File: src/rtl/spi_master_shift_engine.sv
// SPI master shift engine: single chip select, fixed word length, MSB first.
// Each rising edge of the synchronised div_clock is one SCLK half-period tick.
module spi_master_shift_engine #(
    parameter int DATA_WIDTH = 8,
    parameter bit CPOL       = 1'b0,
    parameter bit CPHA       = 1'b0
) (
    input  logic                  in_clock,
    input  logic                  reset,
    input  logic                  div_clock,
    input  logic [DATA_WIDTH-1:0] tx_data,
    input  logic                  tx_valid,
    output logic                  tx_ready,
    output logic [DATA_WIDTH-1:0] rx_data,
    output logic                  rx_valid,
    output logic                  busy,
    output logic                  sclk,
    output logic                  mosi,
    input  logic                  miso,
    output logic                  cs_n
);
    localparam int CW = $clog2(2 * DATA_WIDTH) + 1;
    localparam logic [CW-1:0] LAST_EDGE = CW'(2 * DATA_WIDTH);

    localparam logic [1:0] ST_IDLE  = 2'd0;
    localparam logic [1:0] ST_SETUP = 2'd1;
    localparam logic [1:0] ST_XFER  = 2'd2;
    localparam logic [1:0] ST_HOLD  = 2'd3;

    logic                  sync1_q, sync1_d, sync2_q, sync2_d, hist_q, hist_d;
    logic [1:0]            state_q, state_d;
    logic [DATA_WIDTH-1:0] shift_q, shift_d;
    logic [DATA_WIDTH-1:0] rx_data_q, rx_data_d;
    logic [CW-1:0]         edge_cnt_q, edge_cnt_d, edge_cnt_nxt;
    logic                  sample_q, sample_d;
    logic                  sclk_q, sclk_d, mosi_q, mosi_d, cs_n_q, cs_n_d;
    logic                  tx_ready_q, tx_ready_d, busy_q, busy_d, rx_valid_q, rx_valid_d;
    logic                  tick;

    assign tick         = sync2_q & ~hist_q;
    assign edge_cnt_nxt = edge_cnt_q + 1'b1;

    always_comb begin
        sync1_d    = div_clock;
        sync2_d    = sync1_q;
        hist_d     = sync2_q;
        state_d    = state_q;
        shift_d    = shift_q;
        rx_data_d  = rx_data_q;
        edge_cnt_d = edge_cnt_q;
        sample_d   = sample_q;
        sclk_d     = sclk_q;
        mosi_d     = mosi_q;
        cs_n_d     = cs_n_q;
        tx_ready_d = tx_ready_q;
        busy_d     = busy_q;
        rx_valid_d = 1'b0;
        case (state_q)
            ST_IDLE: begin
                if (tx_valid && tx_ready_q) begin
                    shift_d    = tx_data;
                    edge_cnt_d = '0;
                    state_d    = ST_SETUP;
                    cs_n_d     = 1'b0;
                    busy_d     = 1'b1;
                    tx_ready_d = 1'b0;
                    mosi_d     = CPHA ? 1'b0 : tx_data[DATA_WIDTH-1];
                end
            end
            ST_SETUP: begin
                if (tick) state_d = ST_XFER;
            end
            ST_XFER: begin
                if (tick) begin
                    sclk_d     = ~sclk_q;
                    edge_cnt_d = edge_cnt_nxt;
                    if (edge_cnt_nxt[0]) begin
                        // Leading edge: CPHA=0 captures miso, CPHA=1 launches the next bit.
                        if (!CPHA) sample_d = miso;
                        else       mosi_d   = shift_q[DATA_WIDTH-1];
                    end else if (!CPHA) begin
                        shift_d = {shift_q[DATA_WIDTH-2:0], sample_q};
                        if (edge_cnt_nxt != LAST_EDGE) mosi_d = shift_q[DATA_WIDTH-2];
                    end else begin
                        shift_d = {shift_q[DATA_WIDTH-2:0], miso};
                    end
                    if (edge_cnt_nxt == LAST_EDGE) begin
                        sclk_d  = CPOL;
                        state_d = ST_HOLD;
                    end
                end
            end
            ST_HOLD: begin
                if (tick) begin
                    cs_n_d     = 1'b1;
                    mosi_d     = 1'b0;
                    rx_data_d  = shift_q;
                    rx_valid_d = 1'b1;
                    busy_d     = 1'b0;
                    tx_ready_d = 1'b1;
                    state_d    = ST_IDLE;
                end
            end
            default: state_d = ST_IDLE;
        endcase
    end

    always_ff @(posedge in_clock or posedge reset) begin
        if (reset) begin
            sync1_q    <= 1'b0;
            sync2_q    <= 1'b0;
            hist_q     <= 1'b0;
            state_q    <= ST_IDLE;
            shift_q    <= '0;
            rx_data_q  <= '0;
            edge_cnt_q <= '0;
            sample_q   <= 1'b0;
            sclk_q     <= CPOL;
            mosi_q     <= 1'b0;
            cs_n_q     <= 1'b1;
            tx_ready_q <= 1'b1;
            busy_q     <= 1'b0;
            rx_valid_q <= 1'b0;
        end else begin
            sync1_q    <= sync1_d;
            sync2_q    <= sync2_d;
            hist_q     <= hist_d;
            state_q    <= state_d;
            shift_q    <= shift_d;
            rx_data_q  <= rx_data_d;
            edge_cnt_q <= edge_cnt_d;
            sample_q   <= sample_d;
            sclk_q     <= sclk_d;
            mosi_q     <= mosi_d;
            cs_n_q     <= cs_n_d;
            tx_ready_q <= tx_ready_d;
            busy_q     <= busy_d;
            rx_valid_q <= rx_valid_d;
        end
    end

    assign tx_ready = tx_ready_q;
    assign rx_data  = rx_data_q;
    assign rx_valid = rx_valid_q;
    assign busy     = busy_q;
    assign sclk     = sclk_q;
    assign mosi     = mosi_q;
    assign cs_n     = cs_n_q;
endmodule

File: config.mk
export PLATFORM = ihp-sg13g2
export DESIGN_NAME = spi_master_shift_engine
export DESIGN_NICKNAME = d
export VERILOG_FILES = /design/src/rtl/spi_master_shift_engine.sv
export SDC_FILE = /design/constraint.sdc
export NUM_CORES = 1
export LEC_CHECK = 0
export BUFFER_PORTS_ARGS = -buffer_cell sg13g2_buf_2
export CAP_MARGIN = 20
export CELL_PAD_IN_SITES_DETAIL_PLACEMENT = 0
export CELL_PAD_IN_SITES_GLOBAL_PLACEMENT = 1
export CORE_MARGIN = 20
export CORE_UTILIZATION = 41
export DETAILED_ROUTE_END_ITERATION = 8
export PLACE_DENSITY_LB_ADDON = 0.1
export SYNTH_ARGS = -nofsm -noshare
export SYNTH_HDL_FRONTEND = slang
export SYNTH_SLANG_ARGS = --single-unit
export TNS_END_PERCENT = 50
File: constraint.sdc
create_clock -name in_clock -period 0.9 [get_ports in_clock]
set_input_delay 0.09 -clock in_clock [delete_from_list [all_inputs] [get_ports in_clock]]
set_output_delay 0.09 -clock in_clock [all_outputs]
set_load 0.1 [all_outputs]
==> results of run 1 <==
==> area by class of cell <==
type / count / share of cell area [%]
clock buffers: 9 / 3.89
inverters: 12 / 2.00
multi-input cells: 84 / 28.0
flip-flops and latches: 32 / 46.9
repair buffers: 67 / 19.3
==> logic make-up after synthesis <==
group | count (synthesis)
and+or+nand+nor | 40
muxes | 10
AOI/OAI and AO/OA | 32
buffers and inverters | 20
xor gates and xnor gates | 2
DFF | 32
==> repair_timing <==
action / CTS / global route
hold buffers: 1 / 0
hold endpoints to repair: 1 / 0
endpoints found under the setup margin: 17 / 24
gates resized for setup: 4 / 8
pin swaps: 3 / 8
setup buffers: 6 / 2
==> final timing paths <==
path                       cells past startpoint  slack [ps]                    from                      to
setup / recovery                               7         -20  state_q[1]$_DFFE_PP0P_  shift_q[0]$_DFFE_PP0P_
max in group asynchronous                      4         480                   reset    sample_q$_DFFE_PP0P_
hold reg to reg                                0         210       sync1_q$_DFF_PP0_        hist_d$_DFF_PP0_
hold / removal                                 2          60                    miso    sample_q$_DFFE_PP0P_
min in group asynchronous                      3         170                   reset  shift_q[7]$_DFFE_PP0P_
setup reg to reg                               7         -20  state_q[1]$_DFFE_PP0P_  shift_q[0]$_DFFE_PP0P_
==> layout by cell type (no fill, tap or decap), types with 4 or more instances in the layout <==
cell type         n
sg13g2_nor3_1     4
sg13g2_buf_8      5
sg13g2_a21o_1     4
sg13g2_dfrbpq_1  29
sg13g2_nand2_1    6
sg13g2_buf_2     38
sg13g2_o21ai_1   16
sg13g2_mux2_2     8
sg13g2_a22oi_1    9
sg13g2_nand3_1   10
sg13g2_buf_4      9
sg13g2_inv_1     11
sg13g2_buf_1     23
==> state kept, by name (all words and copies together), names as in the netlist, 2 cells and up <==
signal / cells
shift_q: 8
edge_cnt_q: 5
rx_data: 8
state_q: 2
==> metal layers <==
layer   up-vias  GRT usage, %  part of all wire, %
Metal3       28          6.78                   39
Metal5        -             0                    0
Metal2      514          13.2                   57
Metal4        0             0                  3.2
Metal1      635             -                    -
==> power by group through the flow <==
stage / clock network [mW] / logic (mW) / registers [mW]
after floorplan: 0 / 1.05 / 3.68
after global placement: 0 / 2.21 / 2.90
after detailed placement: 0 / 2.23 / 2.92
after CTS: 0.696 / 2.29 / 2.90
after global routing: 0.754 / 2.52 / 2.96
final: 0.674 / 2.36 / 2.90
==> impl_summary.md, run 1 <==
Run status
The run finished, with violations left. The checks that failed: setup timing.

Timing
Setup repair after global routing could not meet its margin everywhere. Between clock sinks in the finished design, the worst skew comes to 4.53 ps. The worst hold margin is 61.2 ps. The final setup TNS is -34.6 ps.

The routed design could run at a clock period as short as 922 ps. The number of max-fanout violations in the final report is 0. The final max-slew violation count is 0. The post-route worst setup slack is -22.1 ps. The final-report hold violation count is 0. The headroom to the max-slew limit is 91.3%. Of the available clock period, the critical path in the final layout requires 102%. Timing would allow up to 1.08 GHz. At the pin with the least slew margin, the transition time is 218 ps. The final-report setup violation count is 5.

Logic synthesis
The portion of synthesized area spent on multiplexers is 7.27%. After synthesis, the largest area contributor takes up 58.2% of total cell area. The xor-xnor portion of the synthesized cell area is 1.08%.

The flop and latch count out of synthesis is 32. The number of unique standard cell types used by synthesis is 27. The most used flip-flop cell after synthesis is sg13g2_dfrbpq_1. The number of nets in the synthesized netlist is 149. The fraction of the yosys area taken by sequential cells is 58.2%. Sorting the synthesized cells by area gives the leading types as sg13g2_dfrbpq_1 (58%), sg13g2_mux2_2 (5.9%), sg13g2_o21ai_1 (5.4%), sg13g2_a22oi_1 (3.6%), sg13g2_buf_8 (3.5%). The average cell area after synthesis is 19.8 um^2.

By area, the combinational part of the netlist is dominated by simple AND/OR/NAND/NOR gates. The synthesized-area fraction occupied by and/or/nand/nor cells is 13.9%. Sorting the synthesized cells by how often they occur yields sg13g2_dfrbpq_1 (32), sg13g2_o21ai_1 (16), sg13g2_inv_1 (12). sg13g2_dfrbpq_1 takes more of the synthesized area than any other cell.

The share of the synthesized area in compound gates (AO/OA/AOI/OAI) is 12.1%. For this run, the number of Yosys warnings is 1. The most common cell in the synthesized netlist is sg13g2_dfrbpq_1. Synthesis handed over a netlist of 136 instances. The area of the mapped netlist is 2700 um^2.

Clock network
The later pin in the worst-skew pair is clocked with a latency of 220 ps. TritonCTS built the clock tree. The number of levels the H-tree was split into is 3. The number of clock sinks is 32. The tree is rooted in a sg13g2_buf_4. Counting along the longest clock path gives a buffer depth of 2.

The register clock-pin slew on the reported worst setup and hold paths is 40 ps. Clock tree synthesis inserted a total of 9 buffers.

Pwr
The share of power burned in the clock network is 11.3%. The maximum vdd drop is 17800 uV. Net switching is 34.7% of the power. Summed over all cells, the static leakage comes to 194 nW. Of the total power, registers draw 48.9%. The internal power of the cells totals 3.88 mW.

After layout, the design draws a total of 5.94 mW. Per report_power, the combinational group accounts for 39.8% of the total. The analysis attributes to net switching a power of 2.06 mW. The power per cell area is 1770 nW/um^2.

Worst setup path
The number of buffers and inverters on the critical path is 3. The capturing element type of the critical path is a flip-flop. STA puts the critical path data required time at 990 ps. On the critical path, the stage with the largest delay is an instance of sg13g2_dfrbpq_2. The sort of element at the start of the critical path is a flip-flop. The critical setup path kind is flip-flop to flip-flop. The kind of cell with the highest combined delay along the critical path is buffers and inverters. For this run, the slowest stage of the critical path takes 190 ps. The critical-path maximum fanout is 4.

By instance count, the cell type seen most on the critical path is sg13g2_buf_2. Data on the critical path arrives at its endpoint at 1010 ps. The critical path goes through buf_2 -> nor2_2 -> a22oi_1 -> buf_2 -> nor2_2 -> buf_2 -> a22oi_1.

Floorplanning
The floorplan has 20 rows. The initial cell density of the core is 44.2%. The overall die area is 14700 um^2.

In this run the horizontal extent of the chip is 121 um. The floorplan step set the die height to 121 um. After floorplanning, the core was sized to cover 6100 um^2. The flow inserted 0 tap cells. The number of top-level pins is 27.

Route
The post-route Metal2 wirelength is 2.73 mm. The first-pass detailed-route iteration total is 4. Summed over all nets, wire length on Metal3 after detailed routing comes to 1.87 mm.

The total length of routed Metal4 wires is 151 um. The detailed-route wire length is 4.75 mm. Dividing the detail-routed via count by the number of cells gives 5.77.

In the routed design, unresolved DRC markers number 0. Summing over every cut layer, the via total after detailed routing is 1177. The count of nets left with antenna violations once routing finished came out at 0.

Dividing the detail-routed wire length by the instance count gives 23.3 um. After the first detailed-routing iteration, the DRC count stood at 59.

Layout
Measured on the finished design, the core utilization comes to 55.0%. The fraction of final layout cells with drive strength greater than 1 is 34.8%. The number of inserted filler cells in the final layout is 329.

The area of all placed cells without fillers is 3350 um^2. The flip-flop and latch area is 1570 um^2. The number of cells in the finished layout apart from fillers is 204. The signed area change from the synthesized netlist to the final layout is 24.4%. In the final design database the tool counted 219 nets.

The diode insertion count for antenna repair is 0. In the final layout, the multi-input gates occupy 938 um^2.

Global routing
Global routing finished with a remaining overflow of 0. The via count of the first global-routing pass came to 1213. Entering global routing, the biggest net connects 9 pins. Global routing consumed, over all layers together, 4.79% of the routing resources. The wire length of the first global-routing pass is 7.42 mm. The number of antenna violations at the first check in global routing is 0.

Placed design
The cell area reported after detailed placement is 3080 um^2. The routability congestion estimate from global placement is 0.465. Counting tap cells, the placed design contains a total of 186 instances. After legalization and detailed placement, the total HPWL measured 3.59 mm. OpenSTA, run right after detailed placement, puts the worst setup slack at -42.6 ps.

The number of buffers inserted by port buffering is 26.

Hold path
The class of the worst hold path is input port to flip-flop.

Job
Across the run, the number of max-cap violations was 0.
No activity file was read; power rests on OpenSTA's default activity.
==> run 2, diff against run 1 <==
--- a/config.mk
+++ b/config.mk
@@ -10,7 +10,7 @@
 export CELL_PAD_IN_SITES_DETAIL_PLACEMENT = 0
 export CELL_PAD_IN_SITES_GLOBAL_PLACEMENT = 1
 export CORE_MARGIN = 20
-export CORE_UTILIZATION = 41
+export CORE_UTILIZATION = 49
 export DETAILED_ROUTE_END_ITERATION = 8
 export PLACE_DENSITY_LB_ADDON = 0.1
 export SYNTH_ARGS = -nofsm -noshare
==> constraint.sdc (replaced) <==
create_clock -name in_clock -period 1.12 [get_ports in_clock]
set_input_delay 0.112 -clock in_clock [delete_from_list [all_inputs] [get_ports in_clock]]
set_output_delay 0.112 -clock in_clock [all_outputs]
set_load 0.1 [all_outputs]
==> run 2 against run 1 <==
Critical path depth shrank 2. Register-to-register slack better by 150 ps. Total power shrank 22%. The run now ends clean.
==> impl_summary.md, run 2 (synthesized netlist as in run 1, its figures left out) <==
Route
The post-detailed-route wirelength per cell is 24.5 um. After detailed routing, the number of remaining DRC violations is 0. Before antenna repair, the detailed router went through 4 iterations. The total vias in the final route is 1097.

Once detail routing completed, the nets flagged for antenna violations numbered 0. The final layout contains routed wiring with a total length of 4.45 mm. The via count normalized by instance count is 6.03. The initial DRC count is 45.

Global routing
The first global-routing pass estimated 7.35 mm of wire. Global routing consumed, over all layers together, 5.37% of the routing resources. The number of antenna violations at the first check in global routing came to 0. Entering global routing, the biggest net connects 9 pins. Summed over all layers, the global routing overflow is 0. The via count of the first global-routing pass is 1175.

Timing
The final setup TNS is 0 ps. The final-report hold violation count is 0. The worst pin sits at a relative slew slack of 91.3%.

Setup repair after global routing left no endpoint under its margin. The number of max-fanout violations in the final report was 0. The final-report setup violation count is 0. The measured slew at the worst slew-check pin is 218 ps. Hold timing on the final database bottoms out at a slack of 84.4 ps. Of the available clock period, the critical path in the final layout requires 89.0%. The minimum clock period after layout is 997 ps. The final max-slew violation count is 0. Based on the critical path, the design can be clocked at up to 1.00 GHz. Across the routed clock network, the largest skew measured is 4.44 ps.

Clock network
The H-tree was split into 3 levels. The maximum root-to-sink buffer count is 2. The register clock-pin slew on the reported worst setup and hold paths is 40 ps.

The buffers inserted during post-CTS setup optimization is 0. At the later pin of the worst-skew pair, clock insertion delay measures 210 ps. The number of clock buffers added by TritonCTS is 9. The clock root buffer is sg13g2_buf_4. The number of clock sinks is 32. The TritonCTS clock tree is done.

Hold path
The class of the worst hold path is input port to flip-flop.

Run status
The run finished with clean final reports.

Floorplanning
The overall die area is 13000 um^2. 27 I/O pins were placed. The design received a total of 0 well taps at floorplan. The y dimension of the die is 114 um. The floorplan step defined a core boundary enclosing 5030 um^2. The total number of placement rows is 18. The initial cell density of the core is 53.6%.

The floorplan die width is 114 um.

Layout
0 antenna diodes ended up in the layout. Fill cells in the final layout number 266. Leaving out fill and tap cells, the most frequent cell in the layout is sg13g2_dfrbpq_1. The share of the core filled with cells in the final layout is 61.9%.

The top cell types in the final layout, fill and taps aside, are sg13g2_dfrbpq_1 (32), sg13g2_buf_2 (29), sg13g2_o21ai_1 (16), sg13g2_inv_1 (12), sg13g2_buf_1 (12). The number of nets at the end of the flow is 197. The fraction of final layout cells with drive strength greater than 1 is 29.7%. From synthesis to final layout, the design area changed by 15.4%.

Worst setup path
The critical path is of the flip-flop to flip-flop type. STA classifies the critical path endpoint as a flip-flop. The critical-path maximum fanout is 8. The sort of element at the start of the critical path is a flip-flop. The data required time of the worst path is 1200 ps. The critical path data arrival time is 1080 ps.

Pwr
After layout, the design draws a total of 4.64 mW. The maximum vdd drop is 9010 uV. The power per cell area is 1490 nW/um^2. The reported leakage power is 137 nW.

Placed design
The routability congestion estimate from global placement is 0.476. The wire-length estimate of the detail-placed layout is 3.44 mm. The number of buffers inserted by port buffering is 26.

Job
The max-cap check violation count is 0.
[run 2: cell types whose count changed in the layout (fill, tap and decap cells not counted), sizes merged]
cell and delta:
buf -22
[run 2: metrics by stage]
stage | worst slack (ps) | instance area (um^2) | instances
5_1_grt | 19.6 | 3110 | 182
4_1_cts | 79.2 | 3110 | 182
3_5_place_dp | 120 | 2960 | 172
2_1_floorplan | 68.0 | 2700 | 136
3_3_place_gp | 134 | 2960 | 172
6_report | 123 | 3110 | 182
[run 2: worst max-delay path, stage by stage, from the launching register on]
cell	delay, ps
sg13g2_dfrbpq_1	240
sg13g2_buf_2	140
sg13g2_a22oi_1	140
sg13g2_nand2b_1	140
sg13g2_buf_4	110
sg13g2_a22oi_1	90
[run 2: cell type report]
class | count | area (um^2) | share of cell area (%)
Inverter | 12 | 65.3 | 2.10
Clock buffer | 9 | 131 | 4.20
Sequential cell | 32 | 1570 | 50.4
Multi-Input combinational cell | 84 | 929 | 29.9
Timing Repair Buffer | 45 | 419 | 13.5
[run 2: repair_timing]
action	in CTS	in global routing
endpoints found under the setup margin	0	1
endpoints found under the hold margin	1	0
resized for setup	0	1
hold buffers	1	0
[run 2: power breakdown]
part	total, mW	internal (mW)	switching (mW)
clock network	0.547	0.293	0.254
registers	2.36	2.15	0.207
logic	1.73	0.571	1.16
total	4.64	3.01	1.62
[run 2: final timing paths]
path                                        start                      to  slack (ps)  cells after the start
setup / recovery           state_q[1]$_DFFE_PP0P_  shift_q[6]$_DFFE_PP0P_         120                      5
hold / removal                               miso    sample_q$_DFFE_PP0P_          80                      2
setup reg to reg           state_q[1]$_DFFE_PP0P_  shift_q[6]$_DFFE_PP0P_         120                      5
hold reg to reg                 sync1_q$_DFF_PP0_        hist_d$_DFF_PP0_         200                      0
max in group asynchronous                   reset      rx_valid$_DFF_PP0_         620                      3
min in group asynchronous                   reset    sample_q$_DFFE_PP0P_         200                      2
[run 2: per-layer routing]
metal | wire, um | up-vias | GRT usage [%]
Metal1 | - | 592 | -
Metal2 | 2350 | 490 | 12.8
Metal3 | 2040 | 15 | 9.06
Metal4 | 55 | 0 | 0
Metal5 | 0 | - | 0
==> run 3, diff against run 2 <==
--- a/config.mk
+++ b/config.mk
@@ -9,6 +9,7 @@
 export CAP_MARGIN = 20
 export CELL_PAD_IN_SITES_DETAIL_PLACEMENT = 0
 export CELL_PAD_IN_SITES_GLOBAL_PLACEMENT = 1
+export CORE_ASPECT_RATIO = 1.4
 export CORE_MARGIN = 20
 export CORE_UTILIZATION = 49
 export DETAILED_ROUTE_END_ITERATION = 8
==> run 3 against run 2 <==
Cell area about the same. Count of clock-buffer cells in the layout unchanged. Clock power up 0.7%. Global-route usage is 0.15 points lower. Sequential power about the same. Total power down 1.3%. Maximum frequency shrank 0.20%. Flip-flop and latch count stayed put. Hold slack got worse by 2.2 ps. Sequential share of layout area barely moved. Core utilization shrank 1.9 points. Wire length grew 0.49%.
==> impl_summary.md, run 3 (synthesized netlist as in run 1, its figures left out) <==
Worst setup path
The dominant delay contributor by cell family on the critical path is buffers and inverters. For the worst setup path, the data arrival time is 1090 ps. The critical-path maximum fanout is 6. The critical path is of the flip-flop to flip-flop type. The number of buffers and inverters on the critical path is 2. In this run the register-to-register setup slack is 120 ps. The beginning of the worst register-to-register path is hist_d$_DFF_PP0_. The capturing element type of the critical path is a flip-flop. Data on the critical path is required at its endpoint by 1210 ps. The sort of element at the start of the critical path is a flip-flop. The slowest cell on the critical path is sg13g2_dfrbpq_1. Traced cell by cell, the critical path runs through nor2b_2 -> a22oi_1 -> buf_1 -> nor2_2 -> buf_1 -> a22oi_1. The largest single stage delay on the critical path is 190 ps.

The startpoint of the worst setup timing path is hist_d$_DFF_PP0_.

Layout
The area growth from synthesis to layout is 15.3%. The number of cells in the finished layout apart from fillers is 184. The library cells used most frequently in the layout, excluding fill and tap cells, are sg13g2_dfrbpq_1 (32), sg13g2_buf_2 (28), sg13g2_buf_1 (17), sg13g2_o21ai_1 (16), sg13g2_inv_1 (12). The most common cell after layout, fill and taps aside is sg13g2_dfrbpq_1. After the last flow step, the layout net total stands at 199. The repair_antennas step left the layout with diodes totalling 0. In the final layout, the share of cells above drive strength 1 is 27.7%. For this run, the share of the core covered by cells in the final layout is 59.9%.

Pwr
Internal power comes to 2.96 mW. Registers are responsible for 51.6% of the overall power. The net switching power of the design is 1.62 mW.

Net switching is 35.3% of the power. The reported leakage power is 147 nW. VDD sags by at most 15800 uV.

Of the total power, the clock network draws 12.0%. Of the total power, combinational logic draws 36.4%. Power spread over the standard cell area amounts to 1470 nW/um^2.

Route
Wire segments on Metal4 add up to 90 um in the final route. The Metal3 wire length is 1.84 mm. The post-detailed-route wirelength per cell is 24.3 um. In this run, the number of DRC markers left after iteration 0 of detailed routing was 53. In the final routing, the length of wire on Metal2 measures 2.54 mm. The total vias in the final route is 1113.

The first-pass detailed-route iteration total is 4. For this run, design rule violations remaining after detail routing come to 0. The count of nets left with antenna violations after detail routing is 0. In the routed layout, each cell is associated on average with a via count of 6.05. The final layout contains routed wiring with a total length of 4.47 mm.

Floorplanning
During I/O placement, the number of pins put on the boundary was 27. For this configuration, the core starts out at a cell density of 52.0%. The placeable core region is 5190 um^2.

The flow inserted 0 tap cells. The die is 103 um wide. From bottom edge to top edge, the die measures 128 um. After floorplanning, the core was divided into 22 placement rows. The overall die area is 13100 um^2.

Clock network
The TritonCTS clock tree is done. The clock root buffer is sg13g2_buf_4. The insertion delay of the later-clocked pin in the worst-skew pair is 220 ps. Clock-pin slew was measured on the worst setup and hold paths at 40 ps. No sink is reached through more buffers than the 2 on the longest clock path.

For this design, the sink count on the clock tree is 32. The number of levels the H-tree was split into is 3. The clock buffer count from CTS is 9.

Timing
The number of max-fanout violations in the final report was 0. The headroom to the max-slew limit is 90.5%. In the finished design, the share of the clock period the worst path needs comes to 89.2%. The final max-slew violation count was 0.

The final setup TNS is 0 ps. For the pin with the worst max-slew slack, the measured transition is 238 ps. Counting I/O delays and the setup requirement, the final critical path takes 999 ps.

Setup repair after global routing left no endpoint under its margin. The final-report setup violation count is 0. The post-route worst setup slack is 121 ps. The highest clock rate is 1.00 GHz. The final-report hold violation count is 0. The post-route clock skew is 4.93 ps.

Hold path
The class of the worst hold path is input port to flip-flop. The startpoint identified for the worst hold timing path is miso.

Run status
The run finished with clean final reports.

Placed design
Once detailed placement completed, the half-perimeter wirelength came to 3.47 mm. The number of cells after detailed placement is 173. The worst setup slack after placement is 99.6 ps. The routability congestion estimate from global placement is 0.489. The number of buffers inserted by port buffering is 26.

Global routing
The number of antenna violations at the first check in global routing was 0. Entering global routing, the biggest net connects 9 pins. The via count of the first global-routing pass came to 1192. For this run, the total global-route usage over all layers was measured as 5.21%. The wire length of the first global-routing pass is 7.19 mm. The total overflow left after global routing is 0.

Job
The max-cap check violation count is 0.
run 3: changes by cell type in the layout (fill, tap and decap cells not counted):
cell          before  now
sg13g2_buf_4      11    9
sg13g2_buf_1      12   17
sg13g2_buf_2      29   28
run 3: cell type report:
class / count / area (um^2)
fill: 277 / 2080
inverter: 12 / 65.3
clock buffer: 9 / 131
multi-input combinational: 84 / 929
sequential: 32 / 1570
timing repair buffer: 47 / 417
run 3: path summary, 6_finish.rpt:
| check | depth (start not counted) | end |
|---|---|---|
| max in group asynchronous | 4 | rx_data[6]$_DFFE_PP0P_ |
| worst max register to register | 6 | shift_q[4]$_DFFE_PP0P_ |
| worst min register to register | 0 | hist_d$_DFF_PP0_ |
| worst max-delay path | 6 | shift_q[4]$_DFFE_PP0P_ |
| min in group asynchronous | 2 | edge_cnt_q[1]$_DFFE_PP0P_ |
| worst min-delay path | 2 | sample_q$_DFFE_PP0P_ |
run 3: per-layer routing:
metal | up-vias | share of wire [%] | GRT usage (%)
Metal3 | 19 | 41 | 7.46
Metal2 | 500 | 57 | 14.4
Metal4 | 0 | 2.0 | 0
Metal1 | 594 | - | -
Metal5 | - | 0 | 0
run 3: power groups by stage:
| stage | logic (mW) | registers (mW) | clock network [mW] |
|---|---|---|---|
| finish | 1.67 | 2.36 | 0.551 |
| global route | 1.77 | 2.40 | 0.607 |
| CTS | 1.67 | 2.37 | 0.565 |
| detailed placement | 1.66 | 2.38 | 0 |
| global placement | 1.65 | 2.37 | 0 |
| floorplan | 0.838 | 2.95 | 0 |
run 3: worst register-to-register path, stage by stage (launching register included):
cell and delay (ps):
sg13g2_dfrbpq_1 190, sg13g2_nor2b_2 160, sg13g2_a22oi_1 130, sg13g2_buf_1 110
sg13g2_nor2_2 60, sg13g2_buf_1 140, sg13g2_a22oi_1 80
run 3: repair_timing:
action / CTS / global route
resized for setup: 0 / 1
setup buffers: 0 / 1
hold endpoints to repair: 1 / 0
hold buffers: 1 / 0
endpoints found under the setup margin: 0 / 1
run 3: through the flow:
| stage | instance area (um^2) | hold slack [ps] | power [mW] |
|---|---|---|---|
| after detailed placement | 2950 | 198 | 4.04 |
| final | 3110 | 82.2 | 4.58 |
| after global routing | 3110 | 69.0 | 4.78 |
| after floorplan | 2700 | 144 | 3.79 |
| after CTS | 3100 | 76.7 | 4.60 |
| after global placement | 2950 | 203 | 4.01 |
